## src/rtl/u_result_stage.sv

```systemverilog
// u_result_stage: registered writeback-result stage for LUI / AUIPC / JAL / JALR.
// Forms the destination-register value from U_control and buffers it in a
// two-entry skid buffer with valid/ready on both sides.
// Optional feature: define U_RESULT_STATS_EN to add per-kind result counters
// (cnt_lui, cnt_auipc, cnt_link).
//
//  state | meaning
//  ------+------------------------------------------------
//  EMPTY | no buffered result, outputs not valid
//  ONE   | head holds one result, tail unused
//  FULL  | head and tail both hold results, in_ready low
module u_result_stage #(
  parameter int XLEN = 32
) (
  input  logic            clk,
  input  logic            rst,
  input  logic            in_valid,
  output logic            in_ready,
  input  logic [1:0]      U_control,
  input  logic            is_jump,
  input  logic [XLEN-1:0] pc,
  input  logic [19:0]     imm20,
  input  logic [4:0]      rd,
  output logic            out_valid,
  input  logic            out_ready,
  output logic [XLEN-1:0] wb_data,
  output logic [4:0]      wb_rd,
  output logic            wb_en,
  output logic            illegal
`ifdef U_RESULT_STATS_EN
  ,
  output logic [31:0]     cnt_lui,
  output logic [31:0]     cnt_auipc,
  output logic [31:0]     cnt_link
`endif
);

  typedef enum logic [1:0] {
    EMPTY = 2'd0,
    ONE   = 2'd1,
    FULL  = 2'd2
  } state_t;

  typedef struct packed {
    logic [XLEN-1:0] data;
    logic [4:0]      rd;
    logic            en;
    logic            ill;
  } entry_t;

  state_t state_q, state_d;
  entry_t head_q, tail_q, new_e;
  logic   in_xfer, out_xfer;
  logic   load_head_new, load_tail_new, promote_tail;
  logic [XLEN-1:0] imm_sh;

  assign in_ready  = (state_q != FULL);
  assign out_valid = (state_q != EMPTY);
  assign in_xfer   = in_valid & in_ready;
  assign out_xfer  = out_valid & out_ready;

  assign wb_data = head_q.data;
  assign wb_rd   = head_q.rd;
  assign wb_en   = head_q.en;
  assign illegal = head_q.ill;

  assign imm_sh = {imm20, 12'b0};

  // Result formation for the instruction currently offered upstream.
  always_comb begin
    new_e      = '0;
    new_e.rd   = rd;
    case (U_control)
      2'b01: begin
        new_e.data = imm_sh;
        new_e.en   = 1'b1;
      end
      2'b10: begin
        new_e.data = pc + imm_sh;
        new_e.en   = 1'b1;
      end
      2'b00: begin
        if (is_jump) begin
          new_e.data = pc + XLEN'(4);
          new_e.en   = 1'b1;
        end
      end
      default: begin
        new_e.ill = 1'b1;
      end
    endcase
    // x0 is never written, but the value is still carried for visibility.
    if (rd == 5'd0) new_e.en = 1'b0;
  end

  // Occupancy state register.
  always_ff @(posedge clk) begin
    if (rst) state_q <= EMPTY;
    else     state_q <= state_d;
  end

  // Next occupancy and entry-movement controls.
  always_comb begin
    state_d       = state_q;
    load_head_new = 1'b0;
    load_tail_new = 1'b0;
    promote_tail  = 1'b0;
    case (state_q)
      EMPTY: begin
        if (in_xfer) begin
          load_head_new = 1'b1;
          state_d       = ONE;
        end
      end
      ONE: begin
        if (in_xfer && out_xfer) begin
          load_head_new = 1'b1;
        end else if (in_xfer) begin
          load_tail_new = 1'b1;
          state_d       = FULL;
        end else if (out_xfer) begin
          state_d       = EMPTY;
        end
      end
      FULL: begin
        if (out_xfer) begin
          promote_tail = 1'b1;
          state_d      = ONE;
        end
      end
      default: state_d = EMPTY;
    endcase
  end

  // Entry storage: head drives the outputs, tail is promoted on head consume.
  always_ff @(posedge clk) begin
    if (rst) begin
      head_q <= '0;
      tail_q <= '0;
    end else begin
      if (load_head_new)     head_q <= new_e;
      else if (promote_tail) head_q <= tail_q;
      if (load_tail_new)     tail_q <= new_e;
    end
  end

`ifdef U_RESULT_STATS_EN
  logic [1:0] head_kind_q, tail_kind_q;

  // Result kind tracked alongside each entry so counters see what leaves.
  always_ff @(posedge clk) begin
    if (rst) begin
      head_kind_q <= 2'b00;
      tail_kind_q <= 2'b00;
    end else begin
      if (load_head_new)     head_kind_q <= U_control;
      else if (promote_tail) head_kind_q <= tail_kind_q;
      if (load_tail_new)     tail_kind_q <= U_control;
    end
  end

  // Count written results by kind; a written kind-00 entry is always a link.
  always_ff @(posedge clk) begin
    if (rst) begin
      cnt_lui   <= '0;
      cnt_auipc <= '0;
      cnt_link  <= '0;
    end else if (out_xfer && head_q.en) begin
      case (head_kind_q)
        2'b01:   cnt_lui   <= cnt_lui + 32'd1;
        2'b10:   cnt_auipc <= cnt_auipc + 32'd1;
        2'b00:   cnt_link  <= cnt_link + 32'd1;
        default: ;
      endcase
    end
  end
`endif

endmodule
```

## config.mk

```make
export PLATFORM = asap7
export DESIGN_NAME = u_result_stage
export DESIGN_NICKNAME = d
export VERILOG_FILES = /design/src/rtl/u_result_stage.sv
export SDC_FILE = /design/constraint.sdc
export NUM_CORES = 1
export LEC_CHECK = 0
export BUFFER_PORTS_ARGS = -buffer_cell BUFx2_ASAP7_75t_R
export CORE_ASPECT_RATIO = 0.6
export CORE_MARGIN = 1
export CORE_UTILIZATION = 40
export CORNER = TC
export DETAILED_ROUTE_END_ITERATION = 12
export PLACE_DENSITY = 0.6
export SYNTH_ARGS = -nofsm -noshare
export SYNTH_HDL_FRONTEND = slang
export SYNTH_SLANG_ARGS = --single-unit
```

## constraint.sdc

```tcl
# times in ps, capacitances in fF
create_clock -name clk -period 400 [get_ports clk]
set_input_delay 60 -clock clk [delete_from_list [all_inputs] [get_ports clk]]
set_output_delay 60 -clock clk [all_outputs]
set_load 1 [all_outputs]
```

# ---- Word-level counts from Yosys, hierarchy flattened
# Cells that the tools add are included.
dict set report totals {
  register_bits 80
  input_bits 64
  wordCells 52
  out_inout_bits 41
}
dict set report op_classes {
  mux 21
  add_sub_neg 2
  eq_ne 9
  bitwise_logic 2
  reduce_logical 9
}
# op count
set op_table {}
lappend op_table {{one-hot mux 32 bit (3 select lines)} 1}
lappend op_table {{2-to-1 mux 39 bit} 2}
lappend op_table {{adder 32 x 3 -> 32 bit (second input constant)} 1}
lappend op_table {{adder 32 bit} 1}
lappend op_table {{2-to-1 mux 32 bit} 1}
lappend op_table {{2-to-1 mux 2 bit} 5}
lappend op_table {{2-to-1 mux 1 bit} 9}
lappend op_table {{inequality test 2 bit (second input constant)} 4}
lappend op_table {{one-hot mux 2 bit (3 select lines)} 1}
lappend op_table {{logical NOT 5 bit} 1}
lappend op_table {{equality test 2 x 1 -> 1 bit (second input constant)} 2}
lappend op_table {{equality test 2 bit (second input constant)} 2}
lappend op_table {{logical NOT 2 bit} 2}
lappend op_table {{one-hot mux 1 bit (2 select lines)} 2}
lappend op_table {{AND reduction 4 bit} 1}
lappend op_table {{nonzero test 2 bit} 2}
lappend op_table {{inequality test 3 bit (second input constant)} 1}
lappend op_table {{OR reduction 3 bit} 1}
lappend op_table {{AND 1 bit} 2}
lappend op_table {{OR reduction 2 bit} 1}
lappend op_table {{logical AND 1 bit} 1}

# ---- Depth between registers and ports, before layout
# Gate-level depths: netlist of the first run.
dict set report depth {
  depth_word 6
  mapped_depth 10
  ltp_nobuf 10
}

# ---- Least setup slack after synthesis of the first run
# OpenSTA, ideal clock, no wires.
dict set report synth_path {
  path_type {input port to flip-flop}
  start {input pc[14]}
  end {register tail_q[30] (netlist bit)}
  stages 9
  path_slack_ps 36.9
  n_path_buf 1
  setup_time_ps 6.8
  required_ps 393.2
  arrival_time_ps 356.3
  path_cell_list {BUFx6f > AND4x1 > AND5x2 > AND5x2 > XNOR2x2 > AND2x2 > OR4x1 > OR2x2 > OA211x2}
}
dict set report synth_via {
  elab_chain_cells 3
  word_cells_on_any_way 4
  classes_between {add/sub: 2; mux: 2}
}
# item line
set synth_lines {}
lappend synth_lines {{from (decl)} 21} ;# input logic [XLEN-1:0] pc,
lappend synth_lines {{adder 32 x 3 -> 32 bit} 84} ;# new_e.data = pc + XLEN'(4);
lappend synth_lines {{2-to-1 mux 32 bit} 83} ;# if (is_jump) begin
lappend synth_lines {{one-hot mux 32 bit (3 select lines) *} 73} ;# case (U_control)
lappend synth_lines {{to (signal assigned)} 143} ;# if (load_tail_new) tail_q <= new_e;
lappend synth_lines {{to (decl)} 52} ;# entry_t head_q, tail_q, new_e;
# Every way passes the cells marked *; elsewhere a longest branch is shown, timed or not.
# A chain may end at the register's enable or synchronous reset.

# ---- Final worst setup path of the first run
dict set report layout_path {
  start {register state_q[1]}
  end {register head_q, in the netlist wb_data[12]}
}
dict set report layout_via {
  elab_chain_cells 6
  word_cells_on_any_way 15
  classes_between {eq/ne: 3; mux: 6; bitwise: 2; reduce/logical: 4}
}
# item line
set layout_lines {}
lappend layout_lines {{from (decl)} 51} ;# state_t state_q, state_d;
lappend layout_lines {{from (signal assigned)} 99} ;# else state_q <= state_d;
lappend layout_lines {{inequality test 2 bit / nonzero test 2 bit (equally long branches)} {57, 58}}
lappend layout_lines {{AND 1 bit (on tied branches)} {59, 60}}
lappend layout_lines {{logical AND 1 bit} 116} ;# if (in_xfer && out_xfer) begin
lappend layout_lines {{2-to-1 mux 1 bit} 116}
lappend layout_lines {{one-hot mux 1 bit (2 select lines)} 108} ;# case (state_q)
lappend layout_lines {{2-to-1 mux 39 bit / nonzero test 2 bit (equally long branches)} --}
lappend layout_lines {{to (signal assigned)} 141} ;# if (load_head_new) head_q <= new_e;
lappend layout_lines {{to (signal assigned)} 142} ;# else if (promote_tail) head_q <= tail_q;
lappend layout_lines {{to (decl)} 52}
# Parallel ways exist; a longest one is shown, timed or not.

==> results of run 1 <==
-- placed cells by master, fill, tap and decap left out, drive strengths merged, types with 12 or more instances in the layout --
master	Yosys	layout
BUF	65	144
INV	91	94
DFFHQN	80	80
NAND2	79	79
OA211	78	78
AO21	62	62
AND2	51	51
OA21	44	44
AND3	43	43
NOR2	30	30
XOR2	25	25
OR2	20	20
OR3	20	20
AND4	18	18
XNOR2	16	16
AOI21	13	13
OAI21	12	12
-- worst max-delay path by stage --
stage,start,to,slack [ps],cells past startpoint
6_report,state_q[1]$_SDFFE_PP0P_,wb_data[12]$_SDFFE_PP0P_,74,7
5_1_grt,state_q[1]$_SDFFE_PP0P_,wb_data[12]$_SDFFE_PP0P_,62,7
4_1_cts,pc[12],tail_q[27]$_SDFFE_PP0P_,85,12
3_5_place_dp,pc[12],tail_q[37]$_SDFFE_PP0P_,11,11
3_3_place_gp,pc[12],tail_q[37]$_SDFFE_PP0P_,15,11
2_1_floorplan,pc[14],tail_q[30]$_SDFFE_PP0P_,37,9
-- cells by family (layout without fill, tap and decap cells) --
kind of cell	Yosys count	count (layout)	synth area share (%)
AOI/OAI and AO/OA	263	263	31.66
xor gates and xnor gates	41	41	6.735
buffers and inverters	156	239	9.134
DFF	80	80	23.84
adders and majority gates	12	12	1.684
and+or+nand+nor	282	282	26.94
-- state kept, by name, summed over array words and instances, names as in the netlist --
signal,cells
wb_rd,5
state_q,2
wb_data,32
wb_en,1
tail_q,39
illegal,1
-- per-layer routing --
layer | part of all wire [%] | track usage, % | routed length [microns] | vias up
M7 | 0 | 0 | 0 | -
M1 | - | - | - | 3079
M2 | 48 | 26.33 | 1145 | 4165
M3 | 38 | 14.15 | 913 | 474
M6 | 0 | 0 | 0 | 0
M4 | 11 | 3.392 | 275 | 74
M5 | 2.5 | 1.759 | 59 | 0
-- power by group through the flow --
stage	logic [mW]	clock network [mW]	registers, mW
after global placement	0.202	0	0.271
after detailed placement	0.202	0	0.271
final	0.202	0.171	0.261
after global routing	0.212	0.182	0.261
after floorplan	0.159	0	0.270
after CTS	0.202	0.173	0.261
-- per-stage QoR --
stage	power, mW	std cells
after global routing	0.6549	1005
after floorplan	0.4290	834
after global placement	0.4724	989
after detailed placement	0.4725	989
final	0.6330	1005
after CTS	0.6360	1005
-- area by class of cell --
cell class,instances,area [sq um]
clock buffers,12,1.589
flip-flops and latches,80,23.33
fillers,1247,131.4
inverters,91,3.995
repair buffers,132,10.26
well taps,88,2.566
clock inverters,4,0.5978
multi-input cells,598,65.58
-- critical path, cell delays in order, from the launching register on --
cell and delay (ps):
DFFHQNx1 70, INVx1 26, AND3x1 64, BUFx10 51
NAND2x1 14, OA211x2 37, AO21x1 22, AND2x2 19
==> results.yml, run 1 <==
clock_tree:
  clock_latency_ps: 65
  cts-root-buf: "BUFx4"
  cts_tree: "built"
  holdBufCountCts: 0
  postCtsSetupRepairBufs: 0
  htreeDepth: 3
  cts_buffer_depth: 2
  clock_sinks: 80
  numCtsBuffers: 9
  cts_resized: 0
  clk_pin_slew_ps: 26
route:
  route.detailed.drc: 0
  wl_microns: 2393
  vias: 7792
  drt_first_pass_iters: 4
  postRouteAntennaNets: 0
  drtIter0Drc: 190
  wl_per_cell_microns: 2.381
  vias_per_cell: 7.753
yosys:
  synth-main-ff-cell: "DFFHQNx1"
  ys_seq_area_share_pct: 23.84
  synth_nets: 899
  syn_inst: 834
  synth_most_common_cell: "INVx1"
  yosysWarnings: 1
  synthTopCellsByCount: "91 x INVx1, 80 x DFFHQNx1, 79 x NAND2x1"
  syn_area_sq_um: 97.85
  syn_area_per_cell_sq_um: 0.1173
  ys_ff_latch: 80
  synth.top_cells.by_area: "DFFHQNx1 24%, OA211x2 9.3%, NAND2x1 7.1%"
  ys_types: 39
  synth_top_area_share_pct: 23.84
  synth_top_area_cell: "DFFHQNx1"
  synthArstFlopShare_pct: 0
global_routing:
  grt_usage_pct: 9.266
  gr-total-overflow: 0
  grt_max_degree: 53
  grt_pass1_wl_microns: 3624
  grt_pass1_vias: 6683
timing:
  fin_crit_sh_pct: 81.41
  finClkSkew_ps: 4.120
  hold_violations: 0
  fin_setup_tns_ps: 0
  worstMarginPinSlew_ps: 120.4
  finalSetupViolCount: 0
  grt_setup_unrepaired: "no"
  relSlewSlack_pct: 62.36
  finalCriticalPeriod_ps: 325.6
  holdWs_ps: 21.79
  fmax_mhz: 3071
  drv_slew: 0
  setup_ws_ps: 74.36
worst_setup_path:
  reg2reg_depth: 7
  path_max_fanout: 52
  crit_required_ps: 465
  path_class: "flop to flop"
  ff2ff_setup_slack_ps: 74
  end_kind: "flop"
  worstSetupStartpointType: "flop"
  arrival_ps: 390
  r2r_start: "state_q[1]$_SDFFE_PP0P_"
  timing.rr.end: "wb_data[12]$_SDFFE_PP0P_"
floorplanning:
  initial_core_util_pct: 40.89
  core-area_sq_um: 239.3
  pin_count: 105
  fp.dieArea_sq_um: 313.2
  rows: 44
  die_x_microns: 22.19
  dieHeight_microns: 14.12
place:
  placed_cell_area_sq_um: 105.7
  io_buffers: 104
  routabilityCongestion: 0.5694
  hpwl_microns: 1887
  dp_slack_ps: 11.48
power_and_ir_drop:
  max-vdd-ir-drop_mv: 1.967
  p_switching_uw: 201.1
  powerDensity_nw_per_um2: 5865
  seqPwrFrac_pct: 41.2
  sw_frac_of_total_pct: 31.78
  leakage_nw: 96.41
  p_int_uw: 431.7
  p_clk_share_pct: 27.0
  p_comb_share_pct: 31.8
finish:
  fin_util_pct: 45.10
  fin_area_sq_um: 107.9
  syn2layout_area_growth_pct: 10.30
  num_antenna_cells: 0
  drive_above_1_share_pct: 44.82
  final_nets: 977
run:
  drv_cap: 0
hold_path:
  hold_start: "out_ready"
  hp-class: "input port to flop"
  min_to: "state_q[1]$_SDFFE_PP0P_"
  hold_depth: 3
run_status:
  status: "completed"
(Power assumes the default switching activity.)
==> run 2, diff against run 1 <==
--- a/config.mk
+++ b/config.mk
@@ -11,7 +11,7 @@
 export CORE_UTILIZATION = 40
 export CORNER = TC
 export DETAILED_ROUTE_END_ITERATION = 12
-export PLACE_DENSITY = 0.6
+export PLACE_DENSITY = 0.62
 export SYNTH_ARGS = -nofsm -noshare
 export SYNTH_HDL_FRONTEND = slang
 export SYNTH_SLANG_ARGS = --single-unit
==> constraint.sdc (replaced) <==
# times in ps, capacitances in fF
create_clock -name clk -period 278 [get_ports clk]
set_input_delay 41.7 -clock clk [delete_from_list [all_inputs] [get_ports clk]]
set_output_delay 41.7 -clock clk [all_outputs]
set_load 1 [all_outputs]
==> run 2 against run 1 <==
  * The run now ends with negative setup slack unresolved
  * Register-to-register slack worse by 67 ps
  * Setup slack lost 79 ps
  * Clock skew increased by 0.20 ps
  * Final cell count up 12%
  * Power grew 58%
  * Flip-flop and latch count is the same
  * Critical path type is now input port to flop
  * Largest power group unchanged
==> results.yml, run 2 (synthesis gave the netlist of run 1 again) <==
run_status:
  status: "complete, but fails checks"
  violations: "negative setup slack"
timing:
  worstMarginPinSlew_ps: 102.5
  finalSetupViolCount: 6
  finClkSkew_ps: 4.322
  fmax_mhz: 3532
  relSlewSlack_pct: 67.96
  grt_setup_unrepaired: "yes"
  setup_ws_ps: -5.088
  fin_crit_sh_pct: 101.8
  drv_slew: 0
  fin_setup_tns_ps: -23.54
  hold_violations: 0
  finalCriticalPeriod_ps: 283.1
clock_tree:
  clk_pin_slew_ps: 29
  cts_tree: "built"
  numCtsBuffers: 9
  htreeDepth: 3
  cts_buffer_depth: 2
  clock_latency_ps: 67
  cts-root-buf: "BUFx4"
  clock_sinks: 80
global_routing:
  gr-total-overflow: 0
  grt_max_degree: 46
  grt_pass1_vias: 7274
  grt_usage_pct: 9.466
  grt_pass1_wl_microns: 3766
finish:
  layout_common_cells: "132 x BUFx3, 103 x BUFx2, 90 x INVx1"
  top_register: "tail_q"
  largest_reg_flops: 39
  num_antenna_cells: 0
  syn2layout_area_growth_pct: 23.90
  final_nets: 1101
  drive_above_1_share_pct: 52.07
  layout_commonest_cell: "BUFx3"
worst_setup_path:
  path_max_fanout: 3
  path_cells: "BUFx12f > AND2x4 > FAx1 > INVx1 > AO21x1 > AO221x1 > BUFx3 > AND3x1 > OR2x2 > OR4x1 > OA211x2 > AOI221x1"
  arrival_ps: 333
  timing.rr.end: "wb_data[14]$_SDFFE_PP0P_"
  critPathTopFamily: "compound AO/OA/AOI/OAI gates"
  ff2ff_setup_slack_ps: 7
  cp_num_buf_inv: 3
  reg2reg_depth: 6
  cp-startpoint: "imm20[0]"
  worstSetupEndpoint: "tail_q[27]$_SDFFE_PP0P_"
  end_kind: "flop"
  crit_required_ps: 328
  path_depth: 12
  r2r_start: "state_q[1]$_SDFFE_PP0P_"
  worstSetupStartpointType: "input port"
  cp_slowest_cell: "OA211x2"
  cpPeakStageDelay_ps: 39
  path_class: "input port to flop"
floorplanning:
  core-area_sq_um: 239.3
  die_x_microns: 22.19
  dieHeight_microns: 14.12
  rows: 44
  pin_count: 105
  fp.dieArea_sq_um: 313.2
  initial_core_util_pct: 40.89
route:
  vias: 8362
  wl_microns: 2454
  postRouteAntennaNets: 0
  route.detailed.drc: 0
  vias_per_cell: 7.407
  drt_first_pass_iters: 4
  drtIter0Drc: 203
  wl_per_cell_microns: 2.174
power_and_ir_drop:
  p_int_uw: 691.5
  power_uw: 999.3
  p_comb_share_pct: 34.0
  p_switching_uw: 307.7
  powerDensity_nw_per_um2: 8243
  leakage_nw: 115.6
  seqPwrFrac_pct: 37.5
  max-vdd-ir-drop_mv: 3.234
  sw_frac_of_total_pct: 30.79
  p_clk_share_pct: 28.5
place:
  dp_slack_ps: -87.09
  hpwl_microns: 1946
  io_buffers: 104
  routabilityCongestion: 0.5603
run:
  drv_cap: 0
hold_path:
  hp-class: "input port to flop"
run 2: final cells by class:
class / count / area [sq um]
Clock inverter: 4 / 0.8456
Tap cell: 88 / 2.566
Multi-Input combinational cell: 598 / 66.27
Inverter: 91 / 3.995
Clock buffer: 12 / 1.910
Sequential cell: 80 / 23.33
Fill cell: 1336 / 118.1
Timing Repair Buffer: 256 / 22.32
run 2: how the worst min path moves through the flow:
| stage | start | to | slack (ps) | cells past startpoint |
|---|---|---|---|---|
| global placement | tail_q[27]$_SDFFE_PP0P_ | tail_q[27]$_SDFFE_PP0P_ | 61 | 1 |
| detailed placement | tail_q[15]$_SDFFE_PP0P_ | tail_q[15]$_SDFFE_PP0P_ | 61 | 1 |
| CTS | rd[1] | tail_q[3]$_SDFFE_PP0P_ | 3 | 2 |
| global route | rd[1] | tail_q[3]$_SDFFE_PP0P_ | 2 | 2 |
| finish | rd[1] | tail_q[3]$_SDFFE_PP0P_ | 7 | 2 |
| floorplan | out_ready | state_q[1]$_SDFFE_PP0P_ | 49 | 2 |
run 2: layer usage:
metal	track usage [%]	vias up	wire length (microns)
M1	-	3327	-
M2	25.30	4479	1136
M3	15.75	480	987
M4	3.856	76	276
M5	1.466	0	54
M6	0	0	0
M7	0	-	0
run 2: through the flow:
stage	hold slack, ps	utilization [%]	std cells	cell area [sq um]
6_report	6.718	50.66	1129	121.2
5_1_grt	1.690	50.66	1129	121.2
4_1_cts	3.205	50.53	1127	120.9
3_5_place_dp	60.69	49.12	1107	117.5
3_3_place_gp	60.71	49.12	1107	117.5
2_1_floorplan	48.79	-	834	100.3
run 2: worst register-to-register path, stage delays in order (launching register included):
cell	delay [ps]
DFFHQNx1	70
INVx1	21
AND3x1	36
BUFx6f	37
NAND2x1	40
OA211x2	38
OA21x2	25
run 2: power by group through the flow:
stage / sequential (mW) / clock (mW) / combinational, mW
CTS: 0.375 / 0.287 / 0.339
global placement: 0.389 / 0 / 0.334
finish: 0.374 / 0.285 / 0.340
floorplan: 0.388 / 0 / 0.237
global route: 0.375 / 0.299 / 0.356
detailed placement: 0.389 / 0 / 0.335
run 2: repair_timing:
item,4_1_cts,5_1_grt
setup endpoints to repair,9,11
hold endpoints to repair,1,0
hold buffers,1,0
pin swaps,11,13
setup buffers,3,2
gates resized for setup,8,2
